<file path="src/rtl/fc_layer_engine.sv">
// Fully-connected layer engine: streams packed image and weight words over a 16-bit Avalon-MM
// master, accumulates lane products, adds bias, saturates/clamps and writes each node result back.
module fc_layer_engine #(
    parameter int unsigned N_IN     = 196,
    parameter int unsigned N_OUT    = 200,
    parameter int unsigned N_IMG    = 100,
    parameter int unsigned LANE_W   = 4,
    parameter int unsigned ACC_W    = 24,
    parameter bit          SAT_EN   = 1'b1,
    parameter bit          RELU_EN  = 1'b0,
    parameter logic [31:0] IMG_BASE = 32'd0,
    parameter logic [31:0] W_BASE   = 32'd158400,
    parameter logic [31:0] B_BASE   = 32'd157600,
    parameter logic [31:0] OUT_BASE = 32'd320800
) (
    input  logic        clk,
    input  logic        reset,
    input  logic        start,
    output logic        done,
    output logic        busy,
    output logic [31:0] SDRAM_address,
    output logic        SDRAM_readn,
    output logic        SDRAM_writen,
    output logic        SDRAM_chipselect,
    output logic [1:0]  SDRAM_byteenable,
    input  logic        SDRAM_waitrequest,
    input  logic        SDRAM_readdatavalid,
    input  logic [15:0] SDRAM_readdata,
    output logic [15:0] SDRAM_writedata
);

    localparam int LANES = 16 / LANE_W;

    localparam logic [3:0] StIdle  = 4'd0;
    localparam logic [3:0] StRdImg = 4'd1;
    localparam logic [3:0] StWtImg = 4'd2;
    localparam logic [3:0] StRdW   = 4'd3;
    localparam logic [3:0] StWtW   = 4'd4;
    localparam logic [3:0] StMac   = 4'd5;
    localparam logic [3:0] StRdB   = 4'd6;
    localparam logic [3:0] StWtB   = 4'd7;
    localparam logic [3:0] StBias  = 4'd8;
    localparam logic [3:0] StWr    = 4'd9;
    localparam logic [3:0] StNext  = 4'd10;
    localparam logic [3:0] StDone  = 4'd11;

    localparam logic signed [ACC_W:0] SAT_MAX = (ACC_W + 1)'(32767);
    localparam logic signed [ACC_W:0] SAT_MIN = (ACC_W + 1)'(-32768);

    logic [3:0]       state_q, state_d;
    logic [31:0]      k_q, k_d;
    logic [31:0]      n_q, n_d;
    logic [31:0]      i_q, i_d;
    // Running word offsets replace i*N_IN, n*N_IN and i*N_OUT+n multiplies.
    logic [31:0]      img_row_q, img_row_d;
    logic [31:0]      w_row_q, w_row_d;
    logic [31:0]      out_idx_q, out_idx_d;
    logic [ACC_W-1:0] acc_q, acc_d;
    logic [15:0]      img_q, img_d;
    logic [15:0]      w_q, w_d;
    logic [15:0]      bias_q, bias_d;
    logic [15:0]      wdata_q, wdata_d;

    logic [ACC_W-1:0]        mac_sum;
    logic [LANE_W-1:0]       lane_img;
    logic [LANE_W-1:0]       lane_w;
    logic signed [ACC_W:0]   bias_sum;
    logic [15:0]             result;

    // Lanes whose image value is zero contribute nothing; the sum wraps in ACC_W bits.
    always_comb begin
        mac_sum  = acc_q;
        lane_img = '0;
        lane_w   = '0;
        for (int l = 0; l < LANES; l++) begin
            lane_img = img_q[l*LANE_W +: LANE_W];
            lane_w   = w_q[l*LANE_W +: LANE_W];
            if (lane_img != '0) begin
                mac_sum = mac_sum + ACC_W'($signed(lane_w));
            end
        end
    end

    always_comb begin
        bias_sum = (ACC_W + 1)'($signed(acc_q)) + (ACC_W + 1)'($signed(bias_q));
        if (SAT_EN && (bias_sum > SAT_MAX)) begin
            result = 16'h7FFF;
        end else if (SAT_EN && (bias_sum < SAT_MIN)) begin
            result = 16'h8000;
        end else begin
            result = bias_sum[15:0];
        end
        if (RELU_EN && result[15]) begin
            result = 16'h0000;
        end
    end

    always_comb begin
        state_d   = state_q;
        k_d       = k_q;
        n_d       = n_q;
        i_d       = i_q;
        img_row_d = img_row_q;
        w_row_d   = w_row_q;
        out_idx_d = out_idx_q;
        acc_d     = acc_q;
        img_d     = img_q;
        w_d       = w_q;
        bias_d    = bias_q;
        wdata_d   = wdata_q;

        case (state_q)
            StIdle: begin
                if (start) begin
                    state_d   = StRdImg;
                    k_d       = '0;
                    n_d       = '0;
                    i_d       = '0;
                    img_row_d = '0;
                    w_row_d   = '0;
                    out_idx_d = '0;
                    acc_d     = '0;
                end
            end
            StRdImg: begin
                if (!SDRAM_waitrequest) state_d = StWtImg;
            end
            StWtImg: begin
                if (SDRAM_readdatavalid) begin
                    img_d   = SDRAM_readdata;
                    state_d = StRdW;
                end
            end
            StRdW: begin
                if (!SDRAM_waitrequest) state_d = StWtW;
            end
            StWtW: begin
                if (SDRAM_readdatavalid) begin
                    w_d     = SDRAM_readdata;
                    state_d = StMac;
                end
            end
            StMac: begin
                acc_d = mac_sum;
                if (k_q == N_IN - 1) begin
                    state_d = StRdB;
                end else begin
                    k_d     = k_q + 32'd1;
                    state_d = StRdImg;
                end
            end
            StRdB: begin
                if (!SDRAM_waitrequest) state_d = StWtB;
            end
            StWtB: begin
                if (SDRAM_readdatavalid) begin
                    bias_d  = SDRAM_readdata;
                    state_d = StBias;
                end
            end
            StBias: begin
                wdata_d = result;
                state_d = StWr;
            end
            StWr: begin
                if (!SDRAM_waitrequest) state_d = StNext;
            end
            StNext: begin
                acc_d     = '0;
                k_d       = '0;
                out_idx_d = out_idx_q + 32'd1;
                if (n_q == N_OUT - 1) begin
                    n_d       = '0;
                    w_row_d   = '0;
                    i_d       = i_q + 32'd1;
                    img_row_d = img_row_q + N_IN;
                    state_d   = (i_q == N_IMG - 1) ? StDone : StRdImg;
                end else begin
                    n_d     = n_q + 32'd1;
                    w_row_d = w_row_q + N_IN;
                    state_d = StRdImg;
                end
            end
            StDone: begin
                if (!start) state_d = StIdle;
            end
            default: state_d = StIdle;
        endcase
    end

    always_ff @(posedge clk) begin
        if (reset) begin
            state_q   <= StIdle;
            k_q       <= '0;
            n_q       <= '0;
            i_q       <= '0;
            img_row_q <= '0;
            w_row_q   <= '0;
            out_idx_q <= '0;
            acc_q     <= '0;
            img_q     <= '0;
            w_q       <= '0;
            bias_q    <= '0;
            wdata_q   <= '0;
        end else begin
            state_q   <= state_d;
            k_q       <= k_d;
            n_q       <= n_d;
            i_q       <= i_d;
            img_row_q <= img_row_d;
            w_row_q   <= w_row_d;
            out_idx_q <= out_idx_d;
            acc_q     <= acc_d;
            img_q     <= img_d;
            w_q       <= w_d;
            bias_q    <= bias_d;
            wdata_q   <= wdata_d;
        end
    end

    // Address is a pure function of state and counters, which only move on exit from a
    // request state, so it stays stable through any waitrequest stall.
    always_comb begin
        case (state_q)
            StRdImg, StWtImg:     SDRAM_address = IMG_BASE + ((img_row_q + k_q) << 1);
            StRdW, StWtW, StMac:  SDRAM_address = W_BASE + ((w_row_q + k_q) << 1);
            StRdB, StWtB, StBias: SDRAM_address = B_BASE + (n_q << 1);
            StWr, StNext:         SDRAM_address = OUT_BASE + (out_idx_q << 1);
            default:              SDRAM_address = 32'd0;
        endcase
    end

    assign SDRAM_readn      = !((state_q == StRdImg) || (state_q == StRdW) || (state_q == StRdB));
    assign SDRAM_writen     = (state_q != StWr);
    assign SDRAM_chipselect = 1'b1;
    assign SDRAM_byteenable = 2'b11;
    assign SDRAM_writedata  = wdata_q;
    assign done             = (state_q == StDone);
    assign busy             = (state_q != StIdle) && (state_q != StDone);

endmodule

</file>
<file path="config.mk">
export PLATFORM = asap7
export DESIGN_NAME = fc_layer_engine
export DESIGN_NICKNAME = d
export VERILOG_FILES = /design/src/rtl/fc_layer_engine.sv
export SDC_FILE = /design/constraint.sdc
export NUM_CORES = 1
export LEC_CHECK = 0
export ABC_AREA = 0
export BUFFER_PORTS_ARGS = -buffer_cell BUFx2_ASAP7_75t_R
export CAP_MARGIN = 20
export CELL_PAD_IN_SITES_DETAIL_PLACEMENT = 1
export CELL_PAD_IN_SITES_GLOBAL_PLACEMENT = 1
export CORE_UTILIZATION = 35
export CORNER = TC
export DETAILED_ROUTE_END_ITERATION = 8
export PLACE_DENSITY_LB_ADDON = 0.1
export SYNTH_ARGS = -nofsm -noshare
export SYNTH_HDL_FRONTEND = slang
export SYNTH_SLANG_ARGS = --single-unit
</file>
<file path="constraint.sdc">
# times in ps, capacitances in fF
create_clock -name clk -period 1056 [get_ports clk]
set_input_delay 105.6 -clock clk [delete_from_list [all_inputs] [get_ports clk]]
set_output_delay 105.6 -clock clk [all_outputs]
set_load 3 [all_outputs]
</file>
==> run_results.csv, run 1 <==
group,metric,value,unit
floorplanning,initial_core_util,0.353,
critical_path,worst-setup-path-type,"reg -> reg",
grt,busiest_layer,"M3",
critical_path,reg2reg_slack,-6,ps
sta,worst_slack,-6.29,ps
drt,wl_m2,4.44,mm
floorplanning,die_x,35.8,um
cells_and_area,n_antenna_cell,0,
sta,setup_viol,1,
grt,first_global_vias,29052,
drt,firstDrtPassIters,4,
synth,ys_seq_elements,277,
sta,worst_slew_margin_rel,0.160,
floorplanning,core,0.00113,sq mm
min_path,whs_path_depth,2,
sta,hold_viol,0,
sta,tightestPinTransition,269,ps
min_path,worstHoldStart,"reset",
grt,grt_pass1_wl,16.6,mm
synth,yosysSeqAreaShare,0.202,
clock_tree,cts.sinks,277,
floorplanning,io_pins,76,
cells_and_area,final_common_cell,"NAND2x1",
place,gp_congestion,0.575,
drt,drt_wl_total,11.2,mm
critical_path,cp-end-kind,"flip-flop",
cells_and_area,synthToLayoutAreaGrowth,2.91,%
synth,synth_area_leader_cell,"DFFHQNx1",
cells_and_area,fin_nets,3271,
grt,grt_max_degree,54,
clock_tree,cts_tree,"built",
synth,synth_warnings,1,
run,cap_viol_max_count,0,
grt,grt_use_m3,0.239,
synth,synth.cell_area,399,sq um
drt,vias,31292,
sta,post-route-period-util,1.01,
critical_path,cpMaxStageDelayCell,"DFFHQNx1",
grt,grt_use_m2,0.223,
critical_path,worst_ep_arrival_time,1146,ps
synth,async_reset_ff_frac,0,
synth,synth.area.top_cells,"DFFHQNx1 20%, XNOR2x2 7.5%, NAND2x1 6.2%",
grt,m4_usage,0.00857,
grt,grt_use_total,0.102,
pwr,vdd_drop_max,2.07,mV
critical_path,r2r_end,"acc_q[23]$_SDFFE_PP0P_",
floorplanning,rows,124,
drt,routed_via_density,8.81,
pwr,p_per_area,3090,mW/mm^2
cells_and_area,fin_util,0.364,
critical_path,cp-start-kind,"flip-flop",
clock_tree,cts-root-buf,"BUFx8",
drt,m4_length,431,um
pwr,power.leakage,0.428,uW
cells_and_area,final_cell_mix,"282 x NAND2x1, 272 x DFFHQNx1, 233 x OR3x1, 197 x INVx1, 186 x XNOR2x2",
sta,final_max_slew_viol_count,0,
critical_path,critical-path-max-stage-delay,55,ps
clock_tree,cts_made_buffers,20,
place,dp_hpwl,8.42,mm
place,place_ws,-14.6,ps
drt,drtIter0Drc,752,
run_status,status,"finished with violations",
sta,fin_crit,1062,ps
run_status,violations,"negative setup slack",
cells_and_area,fillers,6657,
clock_tree,cts_max_path_buffers,3,
critical_path,r2r.worst_path.cells,34,
cells_and_area,drive_above_1_share,0.347,
floorplanning,dieArea,0.00128,sq mm
sta,rsz0062_at_grt,"true",
min_path,min_to,"acc_q[0]$_SDFFE_PP0P_",
synth,synth_top_cell_area_share,0.202,
sta,clock_skew,12.1,ps
sta,fmax,0.941,GHz
clock_tree,clock_latency,98,ps
synth,avgSynthCellArea,0.120,sq um
drt,wl_m3,6.16,mm
floorplanning,die_h,35.8,um
min_path,min_path_type,"in -> reg",
drt,drcViolationCount,0,
drt,wire_per_inst,3.16,um
clock_tree,clkSlewWorstSetupHoldPaths,18,ps
synth,ys.flop_type,"DFFHQNx1",
drt,antenna_left,0,
critical_path,crit_path_max_fanout,4,
clock_tree,cts-htree-levels,1,
sta,hold_ws,40.8,ps
critical_path,cp.required,1140,ps
synth,synth_cell_types,52,
grt,overflow,0,
place,io_buffers,71,
critical_path,r2r-start,"w_q[0]$_SDFFE_PP0P_",
synth,syn_inst,3319,
## state kept, by name, summed over array words and instances, names as in the netlist, 24 cells and up
signal and count:
i_q 32, acc_q 24, w_row_q 29, k_q 32, img_row_q 29, out_idx_q 31, n_q 32
## timing repair
action	in CTS	in global routing
setup buffers	10	15
resized for setup	5	7
pin swaps	22	22
hold buffers	0	0
gates cloned	0	0
endpoints found under the setup margin	9	12
hold endpoints to repair	0	0
## cells by family after synthesis
logic type               count (synthesis)  synth area share
AND/OR/NAND/NOR                       1368             0.322
adder cells (fa/ha/maj)                 78            0.0295
flip-flops                             277             0.202
AO/OA/AOI/OAI                          831             0.260
buffers and inverters                  483            0.0738
XOR/XNOR                               280             0.112
other                                    2          0.000219
## final cells by class
| type | instances | area, sq um | area share |
|---|---|---|---|
| Clock buffer | 33 | 8.57 | 0.0209 |
| Clock inverter | 2 | 0.496 | 0.00121 |
| Inverter | 205 | 9.08 | 0.0221 |
| Multi-Input combinational cell | 2557 | 289 | 0.704 |
| Sequential cell | 277 | 80.8 | 0.197 |
| Tap cell | 311 | 9.07 | 0.0221 |
| Tie cell | 4 | 0.175 | 0.000426 |
| Timing Repair Buffer | 164 | 13.6 | 0.0331 |
## how the worst max path moves through the flow
stage                     cells past startpoint                      to             startpoint  slack, ps
final                                        34  acc_q[23]$_SDFFE_PP0P_    w_q[0]$_SDFFE_PP0P_         -6
after global routing                         32  acc_q[23]$_SDFFE_PP0P_  img_q[2]$_SDFFE_PP0P_        -37
after CTS                                    32  acc_q[23]$_SDFFE_PP0P_  img_q[3]$_SDFFE_PP0P_         -1
after detailed placement                     31  acc_q[23]$_SDFFE_PP0P_  img_q[2]$_SDFFE_PP0P_        -15
after global placement                       31  acc_q[23]$_SDFFE_PP0P_    w_q[0]$_SDFFE_PP0P_        -10
after floorplan                              35  acc_q[23]$_SDFFE_PP0P_  img_q[1]$_SDFFE_PP0P_        -96
## cells in the mapped netlist (32+ instances only)
master,number
OA21x2,111
NAND3x1,38
NAND2x1,282
DFFHQNx1,277
AND3x1,164
OAI21x1,80
BUFx2,269
AOI211x1,32
AOI21x1,117
OR4x1,106
OR2x2,107
AND4x1,78
AO221x1,35
XNOR2x2,186
INVx1,203
AND2x2,149
OR3x1,233
XOR2x2,93
NOR2x1,118
MAJx2,57
AO21x1,164
AND5x1,34
OA211x2,99
OR5x1,43
## per-layer routing
metal	part of all wire	up-vias
M1	-	11693
M2	0.40	18371
M3	0.55	1078
M4	0.038	150
M5	0.018	0
M6	0	0
M7	0	-
## critical path, delay by kind of cell, from the launching register on
kind | cells | cell delay (ps)
buffers and inverters | 5 | 106
flip-flops | 1 | 55
XOR/XNOR | 4 | 169
AO/OA/AOI/OAI | 10 | 300
AND/OR/NAND/NOR | 11 | 292
adder cells (fa/ha/maj) | 4 | 121
## through the flow
stage	setup TNS (ps)	cell area (sq um)	total power [uW]	cells
final	-6.29	411	1270	3553
after global routing	-176	411	1310	3553
after CTS	-0.967	410	1280	3540
after detailed placement	-19.7	400	980	3495
after global placement	-10.8	400	975	3495
after floorplan	-709	400	877	3321
## power by group
group | internal [uW] | leakage (uW) | total, uW | switching (uW)
sequential | 337 | 0.0609 | 359 | 21.9
clock | 171 | 0.0137 | 301 | 130
combinational | 233 | 0.353 | 610 | 377
total | 741 | 0.428 | 1270 | 529
Note: power is estimated with default switching activity, not from simulation.
==> run 2: changes to the inputs <==
Clock period 1056 ps to 1260 ps, I/O delays scaled along.
==> run_results.csv, run 2 (synthesized netlist as in run 1, its figures left out) <==
group,metric,value,unit
clock_tree,hold_buffers,0,
drt,drcViolationCount,0,
min_path,min_to,"SDRAM_writedata[11]$_SDFFE_PP0P_",
clock_tree,cts_tree,"built",
clock_tree,cts-root-buf,"BUFx8",
clock_tree,clkSlewWorstSetupHoldPaths,17,ps
clock_tree,clock_latency,99,ps
place,dp_cells,3458,
sta,worst_slack,64.5,ps
run,cap_viol_max_count,0,
critical_path,reg2reg_slack,65,ps
critical_path,r2r-start,"img_q[0]$_SDFFE_PP0P_",
sta,final_max_slew_viol_count,0,
sta,post-route-period-util,0.949,
critical_path,worst-setup-path-type,"reg -> reg",
floorplanning,initial_core_util,0.353,
floorplanning,io_pins,76,
place,gp_congestion,0.568,
min_path,min_path_type,"reg -> reg",
drt,antenna_left,0,
clock_tree,cts_max_path_buffers,3,
cells_and_area,fin_nets,3211,
sta,fmax,0.837,GHz
floorplanning,rows,124,
floorplanning,dieArea,0.00128,sq mm
cells_and_area,synthToLayoutAreaGrowth,1.31,%
pwr,power,1040,uW
sta,worst_slew_margin_rel,0.294,
sta,tightestPinTransition,226,ps
drt,routed_via_density,8.76,
sta,fin_tns_setup,0,ps
critical_path,cp-start-kind,"flip-flop",
min_path,worstHoldStart,"SDRAM_writedata[11]$_SDFFE_PP0P_",
critical_path,crit_top_cell,"FAx1",
critical_path,cp-end-kind,"flip-flop",
clock_tree,cts.sinks,277,
grt,first_global_vias,28643,
clock_tree,post-cts-setup-buffers,0,
cells_and_area,n_antenna_cell,0,
grt,grt_max_degree,91,
pwr,p_per_area,2570,mW/mm^2
place,dp_hpwl,8.40,mm
cells_and_area,drive_above_1_share,0.331,
cells_and_area,fin_util,0.358,
drt,firstDrtPassIters,4,
pwr,power.leakage,0.413,uW
floorplanning,die_h,35.8,um
floorplanning,die_x,35.8,um
sta,clock_skew,12.9,ps
critical_path,worst_ep_arrival_time,1272,ps
sta,setup_viol,0,
grt,overflow,0,
min_path,whs_path_depth,1,
drt,drtIter0Drc,707,
cells_and_area,reg_top3,"i_q x32, k_q x32, n_q x32",
clock_tree,ctsResizeCount,0,
sta,hold_viol,0,
drt,vias,30619,
cells_and_area,final_cell_mix,"282 x NAND2x1, 275 x DFFHQNx1, 233 x OR3x1, 201 x INVx1, 186 x XNOR2x2",
sta,fin_crit,1195,ps
sta,rsz0062_at_grt,"false",
critical_path,r2r_end,"acc_q[23]$_SDFFE_PP0P_",
critical_path,cpMaxStageDelayCell,"FAx1",
critical_path,r2r.worst_path.cells,31,
critical_path,cp.required,1337,ps
critical_path,critical-path-max-stage-delay,89,ps
run_status,status,"finished, final reports clean",
clock_tree,cts-htree-levels,1,
place,place_ws,72.8,ps
drt,drt_wl_total,11.2,mm
drt,wire_per_inst,3.20,um
cells_and_area,final_common_cell,"NAND2x1",
grt,grt_pass1_wl,16.5,mm
pwr,vdd_drop_max,1.19,mV
grt,grt_use_total,0.102,
cells_and_area,fin_cells,3494,
clock_tree,cts_made_buffers,20,
place,io_buffers,71,
critical_path,crit_path_max_fanout,6,
floorplanning,core,0.00113,sq mm
-- run 2: cell count changes in the layout (fill, tap and decap cells not counted), moves of 3 or more --
cell	delta
INVx2	-4
DFFHQNx1	+3
AO21x2	-4
BUFx10	-4
INVx5	+3
BUFx3	-58
AND3x2	-3
AO21x1	+4
AND3x1	+3
DFFHQNx2	-3
INVx1	+4
-- run 2: power by group --
group,internal [uW],switching [uW],leakage [uW]
Sequential,282,19.7,0.0608
Combinational,188,314,0.340
Clock,123,111,0.0122
-- run 2: worst max-delay path, delay by kind of cell, from the launching register on --
kind            cells  cell delay (ps)
compound gates      9              265
xor+xnor            1               36
fa+ha+maj           8              367
buf+inv             5              129
flops               1               65
simple gates        8              309
-- run 2: layer usage --
metal,routed length [um],track usage,part of all wire
M7,0,0,0
M6,0,0,0
M3,6170,0.239,0.55
M5,208,0.0145,0.019
M4,459,0.00947,0.041
M2,4340,0.222,0.39
-- run 2: stage by stage --
step	hold slack, ps	cell area (sq um)
after floorplan	58.8	399
after CTS	56.9	405
final	61.8	405
after detailed placement	60.6	396
after global placement	61.8	396
after global routing	58.1	405
-- run 2: worst max-delay path by stage --
stage                                   endpoint                  start  cells past startpoint
after CTS                 acc_q[23]$_SDFFE_PP0P_  img_q[1]$_SDFFE_PP0P_                     31
after floorplan           acc_q[23]$_SDFFE_PP0P_  img_q[0]$_SDFFE_PP0P_                     35
after global routing      acc_q[23]$_SDFFE_PP0P_  acc_q[0]$_SDFFE_PP0P_                     31
after detailed placement  acc_q[23]$_SDFFE_PP0P_  img_q[0]$_SDFFE_PP0P_                     31
after global placement    acc_q[23]$_SDFFE_PP0P_  img_q[0]$_SDFFE_PP0P_                     31
final                     acc_q[23]$_SDFFE_PP0P_  img_q[0]$_SDFFE_PP0P_                     31
-- run 2: cell type report --
type / instances / area, sq um
timing repair buffer: 104 / 8.22
multi-input combinational: 2557 / 289
sequential: 277 / 80.8
fill: 6522 / 725
tap: 311 / 9.07
inverter: 205 / 9.03
clock inverter: 7 / 0.962
clock buffer: 29 / 7.32
tie: 4 / 0.175
==> run 3: changes to the inputs <==
Clock period 1260 ps to 1140 ps, I/O delays scaled along.
==> run_results.csv, run 3 (synthesized netlist as in run 1, its figures left out) <==
group,metric,value,unit
pwr,power,1160,uW
cells_and_area,reg_top3,"i_q x32, k_q x32, n_q x32",
sta,fmax,0.905,GHz
critical_path,reg2reg_slack,35,ps
floorplanning,rows,124,
clock_tree,cts-root-buf,"BUFx8",
critical_path,cpMaxStageDelayCell,"DFFHQNx1",
critical_path,r2r-start,"w_q[0]$_SDFFE_PP0P_",
pwr,intPower,667,uW
sta,hold_viol,0,
cells_and_area,drive_above_1_share,0.333,
critical_path,cp-end-kind,"flip-flop",
grt,grt_pass1_wl,16.6,mm
floorplanning,die_x,35.8,um
grt,grt_max_degree,66,
sta,tightestPinTransition,271,ps
drt,drcViolationCount,0,
clock_tree,hold_buffers,0,
critical_path,crit_path_max_fanout,7,
critical_path,worstSetupEndpoint,"acc_q[23]$_SDFFE_PP0P_",
pwr,p_per_area,2850,mW/mm^2
critical_path,critical-path-max-stage-delay,58,ps
place,gp_congestion,0.571,
pwr,seqPwrFrac,0.288,
clock_tree,clkSlewWorstSetupHoldPaths,17,ps
pwr,clkPwrFrac,0.232,
cells_and_area,n_antenna_cell,0,
pwr,combPwrFrac,0.480,
sta,post-route-period-util,0.969,
sta,rsz0062_at_grt,"false",
drt,routed_via_density,8.82,
place,place_ws,30.8,ps
cells_and_area,fillers,6533,
critical_path,cp-start-kind,"flip-flop",
clock_tree,cts_tree,"built",
grt,first_global_vias,28628,
critical_path,crit_cells,33,
drt,drtIter0Drc,668,
clock_tree,clock_latency,95,ps
pwr,swShare,0.423,
floorplanning,dieArea,0.00128,sq mm
place,dp_hpwl,8.48,mm
min_path,min_path_type,"in -> reg",
critical_path,cp.required,1216,ps
drt,drt_wl_total,11.3,mm
critical_path,crit_start,"w_q[0]$_SDFFE_PP0P_",
cells_and_area,fin_nets,3220,
clock_tree,cts_made_buffers,20,
critical_path,worst_ep_arrival_time,1181,ps
grt,overflow,0,
clock_tree,cts-htree-levels,1,
drt,firstDrtPassIters,4,
cells_and_area,final_cell_mix,"282 x NAND2x1, 275 x DFFHQNx1, 233 x OR3x1, 201 x INVx1, 186 x XNOR2x2",
critical_path,cp.buffers_inverters,6,
floorplanning,core,0.00113,sq mm
sta,setup_viol,0,
grt,grt_use_total,0.102,
pwr,switching_power,490,uW
floorplanning,initial_core_util,0.353,
critical_path,cp_top_family,"simple AND/OR/NAND/NOR gates",
sta,worst_slew_margin_rel,0.153,
floorplanning,io_pins,76,
drt,antenna_left,0,
sta,worst_slack,35.1,ps
cells_and_area,synthToLayoutAreaGrowth,1.55,%
critical_path,r2r_end,"acc_q[23]$_SDFFE_PP0P_",
sta,final_max_slew_viol_count,0,
drt,wire_per_inst,3.22,um
place,io_buffers,71,
cells_and_area,final_common_cell,"NAND2x1",
critical_path,worst-setup-path-type,"reg -> reg",
sta,fin_crit,1105,ps
pwr,power.leakage,0.416,uW
clock_tree,cts_max_path_buffers,3,
drt,vias,30886,
critical_path,r2r.worst_path.cells,33,
sta,clock_skew,11.8,ps
floorplanning,die_h,35.8,um
run_status,status,"finished, final reports clean",
clock_tree,cts.sinks,277,
pwr,vdd_drop_max,1.51,mV
run,cap_viol_max_count,0,
critical_path,crit_top_cell,"FAx1",
run 3: power by group through the flow:
stage,sequential (uW),combinational [uW],clock (uW)
after global routing,334,581,282
after detailed placement,343,556,0
final,333,556,268
after CTS,334,558,273
after floorplan,331,481,0
after global placement,343,553,0
run 3: how the worst min path moves through the flow:
stage | from | end | cells past startpoint
6_report | reset | n_q[1]$_SDFFE_PP0P_ | 2
5_1_grt | reset | n_q[1]$_SDFFE_PP0P_ | 2
4_1_cts | reset | n_q[1]$_SDFFE_PP0P_ | 2
3_5_place_dp | SDRAM_writedata[8]$_SDFFE_PP0P_ | SDRAM_writedata[8]$_SDFFE_PP0P_ | 1
3_3_place_gp | SDRAM_writedata[9]$_SDFFE_PP0P_ | SDRAM_writedata[9]$_SDFFE_PP0P_ | 1
2_1_floorplan | SDRAM_writedata[10]$_SDFFE_PP0P_ | SDRAM_writedata[10]$_SDFFE_PP0P_ | 1
run 3: through the flow:
step,util,setup TNS (ps),instances,instance area [sq um],hold WS (ps)
floorplan,-,-13.1,3321,400,58.8
global route,0.359,0,3502,406,44.4
CTS,0.359,0,3500,405,43.3
detailed placement,0.351,0,3465,397,61.1
finish,0.359,0,3502,406,50.9
global placement,0.351,0,3465,397,61.6
run 3: metal layers:
metal | vias to the layer above | GRT usage | wire, um
M7 | - | 0 | 0
M6 | 0 | 0 | 0
M5 | 0 | 0.0123 | 165
M4 | 124 | 0.0106 | 473
M3 | 1136 | 0.240 | 6210
M2 | 18034 | 0.224 | 4420
M1 | 11592 | - | -
run 3: layout make-up:
class,instances,area [sq um],area share
clock buffers,29,7.86,0.0194
clock inverters,6,0.569,0.00140
inverters,205,9.03,0.0223
multi-input cells,2557,289,0.713
flip-flops and latches,277,80.8,0.199
well taps,311,9.07,0.0224
tie cells,4,0.175,0.000431
repair buffers,113,9.01,0.0222
run 3: worst reg2reg max path, delay by kind of cell (launching register included):
kind                     cells  stage delay, ps
AND/OR/NAND/NOR             10             335
adder cells (fa/ha/maj)      7             224
AO/OA/AOI/OAI                7             201
buffers and inverters        6             141
XOR/XNOR                     3             128
flip-flops                   1              58
run 3: what timing repair did:
action | in CTS | in global routing
setup buffers | 0 | 2
endpoints found under the hold margin | 0 | 0
resized for setup | 0 | 1
setup endpoints to repair | 0 | 2
